**src/rtl/dmem_arb_pkg.sv**
```systemverilog
// -----------------------------------------------------------------------------
// dmem_arb_pkg
// Shared definitions for the two-port data-memory arbiter.
//   - Owner-state encoding (IDLE / OWN0 / OWN1)
//   - Port identifiers (PORT_CPU = 0, PORT_DMA = 1)
//   - Saturating 4-bit increment used by the burst counter
// -----------------------------------------------------------------------------
package dmem_arb_pkg;

  localparam logic [1:0] ST_IDLE = 2'd0;
  localparam logic [1:0] ST_OWN0 = 2'd1;
  localparam logic [1:0] ST_OWN1 = 2'd2;

  localparam logic PORT_CPU = 1'b0;
  localparam logic PORT_DMA = 1'b1;

  // Increment that sticks at 15 so a long uncontended burst never wraps
  // back below MAX_BURST and starves the other port.
  function automatic logic [3:0] sat_inc4(input logic [3:0] val);
    logic [3:0] res;
    if (val == 4'd15) begin
      res = 4'd15;
    end else begin
      res = val + 4'd1;
    end
    return res;
  endfunction

endpackage

```
**src/rtl/dmem_arbiter.sv**
```systemverilog
// -----------------------------------------------------------------------------
// dmem_arbiter
// Arbitrates one single-ported data memory between a processor load/store
// port (port 0) and a loader/DMA port (port 1). The grant is combinational
// in the request cycle; the owner may take up to MAX_BURST consecutive
// accepts while the other port waits. The response for an accepted access
// is registered and appears exactly one cycle later.
//
// Parameters
//   AW         address width
//   DW         data width
//   MAX_BURST  consecutive accepts allowed while the other port waits (1..15)
//
// Ports
//   clk, rst_n                    clock, synchronous active-low reset
//   req*/we*/addr*/wdata*         requester inputs, port 0 and port 1
//   gnt0/gnt1                     accept strobes (at most one high)
//   rsp_valid/port/we/rdata       registered response, one cycle after accept
//   mem_address/write_data        memory request from the granted port
//   mem_read/mem_write            memory strobes, both 0 when nothing granted
//   mem_read_data                 combinational read data from the memory
//   stat_gnt0/stat_gnt1/stat_wait statistics counters
//
// Build option
//   DMEM_ARB_STATS_EN  when defined, the statistics counters are built;
//                      otherwise the statistics outputs are tied to 0.
// -----------------------------------------------------------------------------
module dmem_arbiter
  import dmem_arb_pkg::*;
#(
  parameter int AW        = 32,
  parameter int DW        = 32,
  parameter int MAX_BURST = 4
) (
  input  logic          clk,
  input  logic          rst_n,
  input  logic          req0,
  input  logic          we0,
  input  logic [AW-1:0] addr0,
  input  logic [DW-1:0] wdata0,
  input  logic          req1,
  input  logic          we1,
  input  logic [AW-1:0] addr1,
  input  logic [DW-1:0] wdata1,
  output logic          gnt0,
  output logic          gnt1,
  output logic          rsp_valid,
  output logic          rsp_port,
  output logic          rsp_we,
  output logic [DW-1:0] rsp_rdata,
  output logic [AW-1:0] mem_address,
  output logic [DW-1:0] mem_write_data,
  output logic          mem_read,
  output logic          mem_write,
  input  logic [DW-1:0] mem_read_data,
  output logic [31:0]   stat_gnt0,
  output logic [31:0]   stat_gnt1,
  output logic [31:0]   stat_wait
);

  localparam logic [3:0] MAX_BURST_C = 4'(MAX_BURST);

  logic [1:0] state_r;
  logic       last_r;
  logic [3:0] burst_cnt_r;

  logic       gnt0_s;
  logic       gnt1_s;
  logic       accept_s;
  logic       sel_we_s;
  logic [1:0] owner_nxt_s;
  logic       burst_ok_s;

  assign burst_ok_s = (burst_cnt_r < MAX_BURST_C);

  // Grant decision; reset forces both grants low in the same cycle.
  always_comb begin
    gnt0_s = 1'b0;
    gnt1_s = 1'b0;
    if (!rst_n) begin
      gnt0_s = 1'b0;
      gnt1_s = 1'b0;
    end else begin
      case (state_r)
        ST_OWN0: begin
          // Owner keeps the memory until its burst quota is used, then
          // yields if the other port is waiting.
          if (req0 && burst_ok_s) begin
            gnt0_s = 1'b1;
          end else if (req1) begin
            gnt1_s = 1'b1;
          end else if (req0) begin
            gnt0_s = 1'b1;
          end else begin
            gnt0_s = 1'b0;
          end
        end
        ST_OWN1: begin
          if (req1 && burst_ok_s) begin
            gnt1_s = 1'b1;
          end else if (req0) begin
            gnt0_s = 1'b1;
          end else if (req1) begin
            gnt1_s = 1'b1;
          end else begin
            gnt1_s = 1'b0;
          end
        end
        default: begin
          // IDLE (and any illegal encoding): a tie goes to the port that
          // was not granted last.
          if (req0 && req1) begin
            if (last_r == PORT_DMA) begin
              gnt0_s = 1'b1;
            end else begin
              gnt1_s = 1'b1;
            end
          end else if (req0) begin
            gnt0_s = 1'b1;
          end else if (req1) begin
            gnt1_s = 1'b1;
          end else begin
            gnt0_s = 1'b0;
          end
        end
      endcase
    end
  end

  assign gnt0        = gnt0_s;
  assign gnt1        = gnt1_s;
  assign accept_s    = gnt0_s | gnt1_s;
  assign sel_we_s    = gnt1_s ? we1 : we0;
  assign owner_nxt_s = gnt1_s ? ST_OWN1 : ST_OWN0;

  // Memory request mux from the granted port; quiet when nothing is granted.
  always_comb begin
    mem_address    = {AW{1'b0}};
    mem_write_data = {DW{1'b0}};
    if (gnt1_s) begin
      mem_address    = addr1;
      mem_write_data = wdata1;
    end else if (gnt0_s) begin
      mem_address    = addr0;
      mem_write_data = wdata0;
    end else begin
      mem_address    = {AW{1'b0}};
      mem_write_data = {DW{1'b0}};
    end
  end

  assign mem_read  = accept_s & ~sel_we_s;
  assign mem_write = accept_s &  sel_we_s;

  // Ownership state, last-granted port and burst length.
  always_ff @(posedge clk) begin
    if (!rst_n) begin
      state_r     <= ST_IDLE;
      last_r      <= PORT_DMA;
      burst_cnt_r <= 4'd0;
    end else if (accept_s) begin
      state_r <= owner_nxt_s;
      last_r  <= gnt1_s;
      // A change of owner (including leaving IDLE) starts a new burst.
      if (state_r != owner_nxt_s) begin
        burst_cnt_r <= 4'd1;
      end else begin
        burst_cnt_r <= sat_inc4(burst_cnt_r);
      end
    end else begin
      state_r     <= ST_IDLE;
      last_r      <= last_r;
      burst_cnt_r <= burst_cnt_r;
    end
  end

  // Single-stage response register; an accept always produces a response
  // on the following cycle, so no buffering is needed.
  always_ff @(posedge clk) begin
    if (!rst_n) begin
      rsp_valid <= 1'b0;
      rsp_port  <= PORT_CPU;
      rsp_we    <= 1'b0;
      rsp_rdata <= {DW{1'b0}};
    end else if (accept_s) begin
      rsp_valid <= 1'b1;
      rsp_port  <= gnt1_s;
      rsp_we    <= sel_we_s;
      rsp_rdata <= sel_we_s ? {DW{1'b0}} : mem_read_data;
    end else begin
      rsp_valid <= 1'b0;
      rsp_port  <= PORT_CPU;
      rsp_we    <= 1'b0;
      rsp_rdata <= {DW{1'b0}};
    end
  end

`ifdef DMEM_ARB_STATS_EN
  logic [31:0] stat_gnt0_r;
  logic [31:0] stat_gnt1_r;
  logic [31:0] stat_wait_r;
  logic        wait_s;

  // One wait tick per cycle in which any request is left ungranted.
  assign wait_s = (req0 & ~gnt0_s) | (req1 & ~gnt1_s);

  // Free-running statistics counters, wrapping at 2^32.
  always_ff @(posedge clk) begin
    if (!rst_n) begin
      stat_gnt0_r <= 32'd0;
      stat_gnt1_r <= 32'd0;
      stat_wait_r <= 32'd0;
    end else begin
      stat_gnt0_r <= stat_gnt0_r + {31'd0, gnt0_s};
      stat_gnt1_r <= stat_gnt1_r + {31'd0, gnt1_s};
      stat_wait_r <= stat_wait_r + {31'd0, wait_s};
    end
  end

  assign stat_gnt0 = stat_gnt0_r;
  assign stat_gnt1 = stat_gnt1_r;
  assign stat_wait = stat_wait_r;
`else
  assign stat_gnt0 = 32'd0;
  assign stat_gnt1 = 32'd0;
  assign stat_wait = 32'd0;
`endif

endmodule

```
**config.mk**
```make
export PLATFORM = asap7
export DESIGN_NAME = dmem_arbiter
export DESIGN_NICKNAME = d
export VERILOG_FILES = /design/src/rtl/dmem_arb_pkg.sv /design/src/rtl/dmem_arbiter.sv
export SDC_FILE = /design/constraint.sdc
export NUM_CORES = 1
export LEC_CHECK = 0
export BUFFER_PORTS_ARGS = -buffer_cell BUFx4_ASAP7_75t_R
export CAP_MARGIN = 40
export CORE_AREA = 1 1 11.6 11.8
export CORNER = BC
export CTS_CLUSTER_SIZE = 16
export DETAILED_ROUTE_END_ITERATION = 12
export DIE_AREA = 0 0 12.6 12.8
export GPL_TIMING_DRIVEN = 0
export PLACE_DENSITY_LB_ADDON = 0.3
export SYNTH_ARGS = -nofsm -noshare
export SYNTH_HDL_FRONTEND = slang
export SYNTH_SLANG_ARGS = --single-unit
export TNS_END_PERCENT = 10
```
**constraint.sdc**
```tcl
# times in ps, capacitances in fF
create_clock -name clk -period 390 [get_ports clk]
set_input_delay 39 -clock clk [delete_from_list [all_inputs] [get_ports clk]]
set_output_delay 39 -clock clk [all_outputs]
set_load 2 [all_outputs]
```
==> results.py, run 1 <==
metrics = {
    "drt": {
        "via_per_inst": 5.603,
        "routed-via-count": 4499,
        "final_routed_drc_violation_total": 0,
        "wire_per_inst_um": 1.990,
        "initialDrtViolationCount": 145,
        "route.antenna.remaining_nets": 0,
        "drt_pass1_iterations": 4,
        "routed_wl_mm": 1.598,
    },
    "critical_path": {
        "cp.required_ps": 351,
        "critPathBufInv": 4,
        "worst-path-max-fanout": 10,
        "r2r-start": "state_r[0]$_SDFF_PN0_",
        "worst_path_class_setup": "reg2out",
        "cp.arrival_ps": 264,
        "critical_path.max_stage_delay_ps": 41,
        "critical_path_endpoint_category": "output port",
        "startpoint_type": "flop",
        "worst_r2r_endpoint": "rsp_rdata[29]$_SDFF_PP0_",
        "timing.critical_path.max_delay_family": "buffers and inverters",
        "regToRegSetupSlack_ps": 167,
        "worst_path_max_delay_cell": "DFFHQNx1_ASAP7_75t_R",
        "critical_path.cell_chain": "BUFx4f -> AND3x1 -> OA211x2 -> NOR3x2 -> BUFx2 -> BUFx3 -> AO32x1 -> BUFx4",
        "ff2ff_path_depth": 6,
    },
    "sta": {
        "final_report_setup_violation_count": 0,
        "report.final.slew_viol_count": 0,
        "worst_slew_margin_rel_pct": 88.17,
        "timing.final.hold_violations": 0,
        "finalHoldWorstSlack_ps": 14.15,
        "rsz0062_at_grt": "no",
        "finalSetupTns_ps": 0,
        "period_share_pct": 77.73,
        "max_freq_mhz": 3299,
        "tightest_slew_ps": 37.84,
        "timing.clock.skew_ps": 3.172,
        "fin_crit_ps": 303.2,
    },
    "yosys": {
        "synthCells": 354,
        "netlist_area_um2": 40.30,
        "syn-mean-instance-area_um2": 0.1138,
        "synth_async_sr_flop_share_pct": 0,
        "ys_seq_elements": 41,
        "synth_sequential_area_ratio_pct": 29.67,
        "yosysUniqueCellTypes": 32,
        "commonest_register_cell_after_synthesis": "DFFHQNx1_ASAP7_75t_R",
        "synth_warnings": 1,
    },
    "finish": {
        "commonest_non_fill_non_tap_cell_in_the_layout": "BUFx4_ASAP7_75t_R",
        "instances_no_fill": 803,
        "num-fill-cells": 590,
        "post_route_cells_drive_above_1_share_pct": 62.34,
        "layout.cells.most_common_list": "BUFx4_ASAP7_75t_R (268), BUFx2_ASAP7_75t_R (122), TIELOx1_ASAP7_75t_R (96), AO32x1_ASAP7_75t_R (67)",
        "antennaDiodeCount": 0,
        "num-nets-final": 890,
        "flow.area_growth_from_synthesis_pct": 86.29,
    },
    "cts": {
        "cts_num_sinks": 41,
        "numCtsBuffers": 5,
        "tritoncts": "done",
        "clock_latency_ps": 40,
        "cts_max_level": 2,
        "cts_post_setup_buffers_inserted": 0,
        "cts.hold.buffers_added": 0,
        "cts_max_path_buffers": 2,
        "worst_setup_hold_path_clk_slew_ps": 29,
        "postCtsResizedCells": 0,
        "root_buffer": "BUFx2_ASAP7_75t_R",
    },
    "floorplanning": {
        "initial_utilization_pct": 36.34,
        "ioPinCount": 365,
        "die-width_um": 12.60,
        "die_ht_um": 12.80,
        "die_footprint_um2": 161.3,
        "rows": 39,
        "core-area_um2": 110.9,
    },
    "global_route": {
        "grt_max_degree": 14,
        "grt_most_used_layer": "M3",
        "globalRoutem4Util_pct": 11.03,
        "gr-total-overflow": 0,
        "grt_pass1_vias": 4612,
        "m3_layer_usage_reported_by_global_route_pct": 19.29,
        "grt_use_total_pct": 11.39,
        "grt_first_pass_wirelength_mm": 2.325,
        "m2_usage_pct": 18.70,
    },
    "pwr": {
        "power.static_leakage_nw": 50.36,
        "total_power_uw": 582.4,
        "peakVddDrop_mv": 3.767,
        "powerDensity_mw_per_mm2": 7758,
    },
    "hold_path": {
        "hold-path-cell-count": 2,
        "holdCritStartpoint": "mem_read_data[20]",
        "hold_path_class": "in2reg",
        "hold-path-endpoint": "rsp_rdata[20]$_SDFF_PP0_",
    },
    "job": {
        "maxCapViolCount": 0,
    },
    "placed_design": {
        "place.gp.congestion": 0.6300,
        "dpl.hpwl_mm": 1.449,
        "buffer_ports.inserted": 268,
        "place.detailed.instances": 795,
    },
    "outcome": {
        "status": "finished, final reports clean",
    },
}
## state kept, by name (all words and copies together) (netlist names)
register,cells
burst_cnt_r,4
last_r,1
rsp_rdata,32
rsp_valid,1
rsp_we,1
state_r,2
## power by group
| group | leakage, nW | internal (mW) | switching (mW) |
|---|---|---|---|
| logic | 42.9 | 0.173 | 0.117 |
| clock network | 0.810 | 0.0591 | 0.0540 |
| registers | 6.67 | 0.174 | 0.00521 |
## metrics by stage
stage / setup slack, ps / util, % / instance area, um^2
2_1_floorplan: 163.8 / - / 44.45
3_3_place_gp: 133.5 / 66.81 / 74.08
3_5_place_dp: 132.9 / 66.81 / 74.08
4_1_cts: 86.99 / 67.71 / 75.07
5_1_grt: 77.59 / 67.71 / 75.07
6_report: 86.84 / 67.71 / 75.07
## Yosys cell counts (2+ instances only)
master	instances	area (um^2)
AND2x4_ASAP7_75t_R	20	2.916
AO32x1_ASAP7_75t_R	67	7.815
AO21x1_ASAP7_75t_R	2	0.1750
OA211x2_ASAP7_75t_R	4	0.4666
DFFHQNx1_ASAP7_75t_R	41	11.96
BUFx2_ASAP7_75t_R	117	8.529
OA21x2_ASAP7_75t_R	3	0.3062
OR4x1_ASAP7_75t_R	2	0.2041
OR2x2_ASAP7_75t_R	3	0.2624
BUFx4f_ASAP7_75t_R	2	0.2333
AND2x2_ASAP7_75t_R	16	1.400
BUFx6f_ASAP7_75t_R	3	0.4374
AND3x1_ASAP7_75t_R	4	0.3499
INVx1_ASAP7_75t_R	41	1.793
NOR2x1_ASAP7_75t_R	5	0.4374
NAND2x1_ASAP7_75t_R	8	0.6998
## how the worst max path moves through the flow
stage / to / slack, ps / startpoint / cells past startpoint
CTS: mem_address[18] / 87 / state_r[1]$_SDFF_PN0_ / 8
finish: mem_address[19] / 87 / burst_cnt_r[2]$_SDFFE_PN0P_ / 8
floorplan: mem_address[13] / 164 / state_r[1]$_SDFF_PN0_ / 7
global placement: mem_address[18] / 134 / req0 / 8
detailed placement: mem_address[18] / 133 / req0 / 8
global route: mem_address[13] / 78 / burst_cnt_r[2]$_SDFFE_PN0P_ / 8
## cell families after synthesis
kind of cell / after synthesis / synth area share, %
buffers and inverters: 167 / 28.51
AOI/OAI and AO/OA: 81 / 23.59
and+or+nand+nor: 63 / 17.69
DFF: 41 / 29.67
xor gates and xnor gates: 1 / 0.4342
other: 1 / 0.1085
## layer usage
metal  share of wire, %  vias up  routed length, um
M7                    0        -                  0
M6                    0        0                  0
M5                   13        0                214
M4                   20      205                327
M3                   38      498                610
M2                   28     2025                445
M1                    -     1771                  -
## cell type report
type	instances	area (um^2)	share of cell area, %
Multi-Input combinational cell	145	16.81	22.39
Clock inverter	1	0.07290	0.09711
Inverter	43	1.939	2.583
Tap cell	78	2.274	3.030
Clock buffer	7	0.9185	1.224
Buffer	124	9.550	12.72
Sequential cell	41	11.96	15.93
Tie cell	96	4.199	5.593
Timing Repair Buffer	268	27.35	36.43
Power figures use the tool's default switching activity.
==> inputs of run 2 (changes only) <==
ABC_AREA = 1   (was unset)
CORE_AREA = unset   (was 1 1 11.6 11.8)
CORE_MARGIN = 1   (was unset)
CORE_UTILIZATION = 39   (was unset)
DIE_AREA = unset   (was 0 0 12.6 12.8)
clock period = 280 ps   (was 390 ps; I/O delays follow)
==> run 2 against run 1 <==
Compared with the run above:
- synthesized cell count up 11%
- design area up 13%
- final cell count up 7.3%
- synthesized area rose by 20%
- combinational power is 93% higher
- worst hold slack worse by 8.9 ps
- critical path depth rose by 1
- power grew 64%
- wire length up 3.3%
- clock power up 16%
- clock skew down 1.5 ps
- non-clock buffer count rose by 11
- highest routed layer unchanged
==> results.py, run 2 <==
metrics = {
    "finish": {
        "layout.cells.most_common_list": "BUFx4_ASAP7_75t_R (272), BUFx2_ASAP7_75t_R (101), TIELOx1_ASAP7_75t_R (96), INVx1_ASAP7_75t_R (78), AO22x1_ASAP7_75t_R (63)",
        "commonest_non_fill_non_tap_cell_in_the_layout": "BUFx4_ASAP7_75t_R",
        "antennaDiodeCount": 0,
        "final_cell_area_um2": 85.19,
        "reg_top3": "rsp_rdata: 32 flops, burst_cnt_r: 4 flops, state_r: 2 flops",
        "num-nets-final": 947,
        "number_of_flip_flops_in_the_largest_register": 32,
        "largest-register": "rsp_rdata",
        "post-route-util_pct": 71.26,
        "flow.area_growth_from_synthesis_pct": 76.26,
        "post_route_cells_drive_above_1_share_pct": 59.21,
    },
    "floorplanning": {
        "initial_utilization_pct": 40.43,
        "core-area_um2": 119.6,
        "ioPinCount": 365,
        "die_footprint_um2": 172.4,
        "die-width_um": 13.13,
        "die_ht_um": 13.13,
        "rows": 40,
    },
    "hold_path": {
        "hold_path_class": "in2reg",
        "holdCritStartpoint": "mem_read_data[19]",
    },
    "placed_design": {
        "buffer_ports.inserted": 267,
        "place_area_um2": 82.07,
        "dpl.hpwl_mm": 1.497,
        "place.gp.congestion": 0.5679,
    },
    "sta": {
        "timing.clock.skew_ps": 1.637,
        "report.final.slew_viol_count": 0,
        "worst_slew_margin_rel_pct": 80.49,
        "fin_crit_ps": 269.0,
        "max_freq_mhz": 3718,
        "period_share_pct": 96.07,
        "finalHoldWorstSlack_ps": 5.233,
        "tightest_slew_ps": 62.42,
        "timing.final.hold_violations": 0,
        "final_report_setup_violation_count": 0,
    },
    "yosys": {
        "synth_async_sr_flop_share_pct": 0,
        "synthCells": 394,
        "yosysTopAreaCellShare_pct": 24.74,
        "ys_seq_elements": 41,
        "yosysUniqueCellTypes": 26,
        "syn-mean-instance-area_um2": 0.1227,
        "netlist_top_cells_count": "BUFx2_ASAP7_75t_R (110), INVx1_ASAP7_75t_R (79), AO22x1_ASAP7_75t_R (64)",
        "synth_sequential_area_ratio_pct": 24.74,
        "post-synth-top-count-cell": "BUFx2_ASAP7_75t_R",
        "synth_warnings": 1,
        "commonest_register_cell_after_synthesis": "DFFHQNx1_ASAP7_75t_R",
        "yosysTopAreaCell": "DFFHQNx1_ASAP7_75t_R",
        "synth.top_cells.by_area": "DFFHQNx1_ASAP7_75t_R (25%), NOR3x2_ASAP7_75t_R (17%), AO22x1_ASAP7_75t_R (17%), BUFx2_ASAP7_75t_R (17%), INVx1_ASAP7_75t_R (7.1%)",
        "netlist_area_um2": 48.33,
    },
    "cts": {
        "cts_max_path_buffers": 2,
        "cts_max_level": 2,
        "root_buffer": "BUFx4_ASAP7_75t_R",
        "clock_latency_ps": 41,
        "cts_num_sinks": 41,
        "cts.hold.buffers_added": 0,
        "worst_setup_hold_path_clk_slew_ps": 17,
        "numCtsBuffers": 5,
        "tritoncts": "done",
    },
    "global_route": {
        "globalRoutem4Util_pct": 6.893,
        "gr-total-overflow": 0,
        "m3_layer_usage_reported_by_global_route_pct": 21.94,
        "grt_most_used_layer": "M3",
        "grt_pass1_vias": 4559,
        "grt_first_pass_wirelength_mm": 2.493,
        "grt_use_total_pct": 11.31,
        "m2_usage_pct": 20.34,
        "grt_max_degree": 18,
    },
    "drt": {
        "routed-via-count": 4581,
        "via_per_inst": 5.314,
        "drt_pass1_iterations": 2,
        "routed_wl_mm": 1.651,
        "wire_per_inst_um": 1.915,
        "final_routed_drc_violation_total": 0,
        "route.antenna.remaining_nets": 0,
        "initialDrtViolationCount": 24,
    },
    "critical_path": {
        "worst_path_most_repeated_cell": "BUFx6f_ASAP7_75t_R",
        "critical_path.cell_chain": "NAND2x1 -> OA21x2 -> AND2x2 -> OAI21x1 -> INVx2 -> BUFx6f -> BUFx6f -> AO22x1 -> BUFx4",
        "worst_path_class_setup": "reg2out",
        "r2r-start": "state_r[1]$_SDFF_PN0_",
        "cp.arrival_ps": 241,
        "startpoint_type": "flop",
        "regToRegSetupSlack_ps": 37,
        "worst-path-max-fanout": 10,
        "critical_path.max_stage_delay_ps": 50,
        "cp.required_ps": 252,
        "worst_path_max_delay_cell": "DFFHQNx1_ASAP7_75t_R",
        "critical_path_endpoint_category": "output port",
        "worstSetupStartpoint": "burst_cnt_r[3]$_SDFFE_PN0P_",
    },
    "outcome": {
        "status": "finished, final reports clean",
    },
    "pwr": {
        "power.static_leakage_nw": 51.58,
        "net_switching_share_of_the_total_power_pct": 34.97,
        "share_of_total_power_in_combinational_logic_pct": 59.0,
        "clock_power_share_pct": 13.8,
        "power.share.sequential_pct": 27.3,
        "cellInternalPower_uw": 620.3,
        "total_power_uw": 953.9,
        "switchingPower_uw": 333.6,
        "powerDensity_mw_per_mm2": 11200,
        "peakVddDrop_mv": 5.757,
    },
    "job": {
        "maxCapViolCount": 0,
    },
}
[run 2: cell count changes in the layout (fill, tap and decap cells not counted), sizes merged, moves of 3 or more]
cell / change
AOI21: +7
NOR2: +3
INV: +40
NAND2: +4
OAI21: +7
AO22: +64
BUF: +11
OR2: -3
AO32: -68
AND2: -30
OA211: -4
AND3: -3
NOR3: +30
[run 2: worst paths after layout]
kind	to	cells past startpoint
hold / removal	rsp_rdata[19]$_SDFF_PP0_	3
setup reg to reg	rsp_rdata[26]$_SDFF_PP0_	12
setup / recovery	mem_write_data[20]	9
hold reg to reg	last_r$_SDFFE_PN1P_	2
[run 2: cell families (layout without fill, tap and decap cells)]
family	count (synthesis)	in the layout	share of synthesized area, %
AND/OR/NAND/NOR	60	60	23.92
other	1	96	0.09050
flip-flops	41	41	24.74
AO/OA/AOI/OAI	89	89	23.02
buffers and inverters	201	494	27.54
XOR/XNOR	2	2	0.6938
[run 2: per-stage QoR]
stage	worst slack, ps	std cells	setup TNS [ps]
finish	11.02	862	0
global route	-0.1671	862	-0.1671
CTS	0.08382	851	0
detailed placement	21.09	836	0
global placement	21.92	836	0
floorplan	49.73	489	0
[run 2: what timing repair did]
item | 4_1_cts | 5_1_grt
cloned | 0 | 2
setup buffers | 8 | 9
endpoints found under the hold margin | 0 | 0
resized for setup | 10 | 23
pin swaps | 4 | 5
setup endpoints to repair | 64 | 52
[run 2: layer usage]
layer  vias to the layer above  wire (um)
M7                           -          0
M6                           0          0
M5                           0        185
M4                         218        231
M3                         440        739
M2                        2104        495
M1                        1819          -
[run 2: final cells by class]
cell class | instances | area, um^2
inverters | 83 | 3.820
well taps | 80 | 2.333
plain buffers | 117 | 9.929
repair buffers | 286 | 29.07
fillers | 612 | 34.37
multi-input cells | 151 | 23.09
flip-flops and latches | 41 | 11.97
clock buffers | 7 | 0.6998
clock inverters | 1 | 0.07290
tie cells | 96 | 4.199
[run 2: power by group through the flow]
stage	combinational, mW	clock, mW	sequential [mW]
final	0.563	0.131	0.260
after global routing	0.584	0.140	0.261
after CTS	0.537	0.134	0.260
after detailed placement	0.527	0	0.270
after global placement	0.524	0	0.269
after floorplan	0.314	0	0.269
[run 2: worst max-delay path, delay by kind of cell (launching register included)]
family	cells	cell delay (ps)
AO/OA/AOI/OAI	3	52
AND/OR/NAND/NOR	2	33
buffers and inverters	4	61
flip-flops	1	50
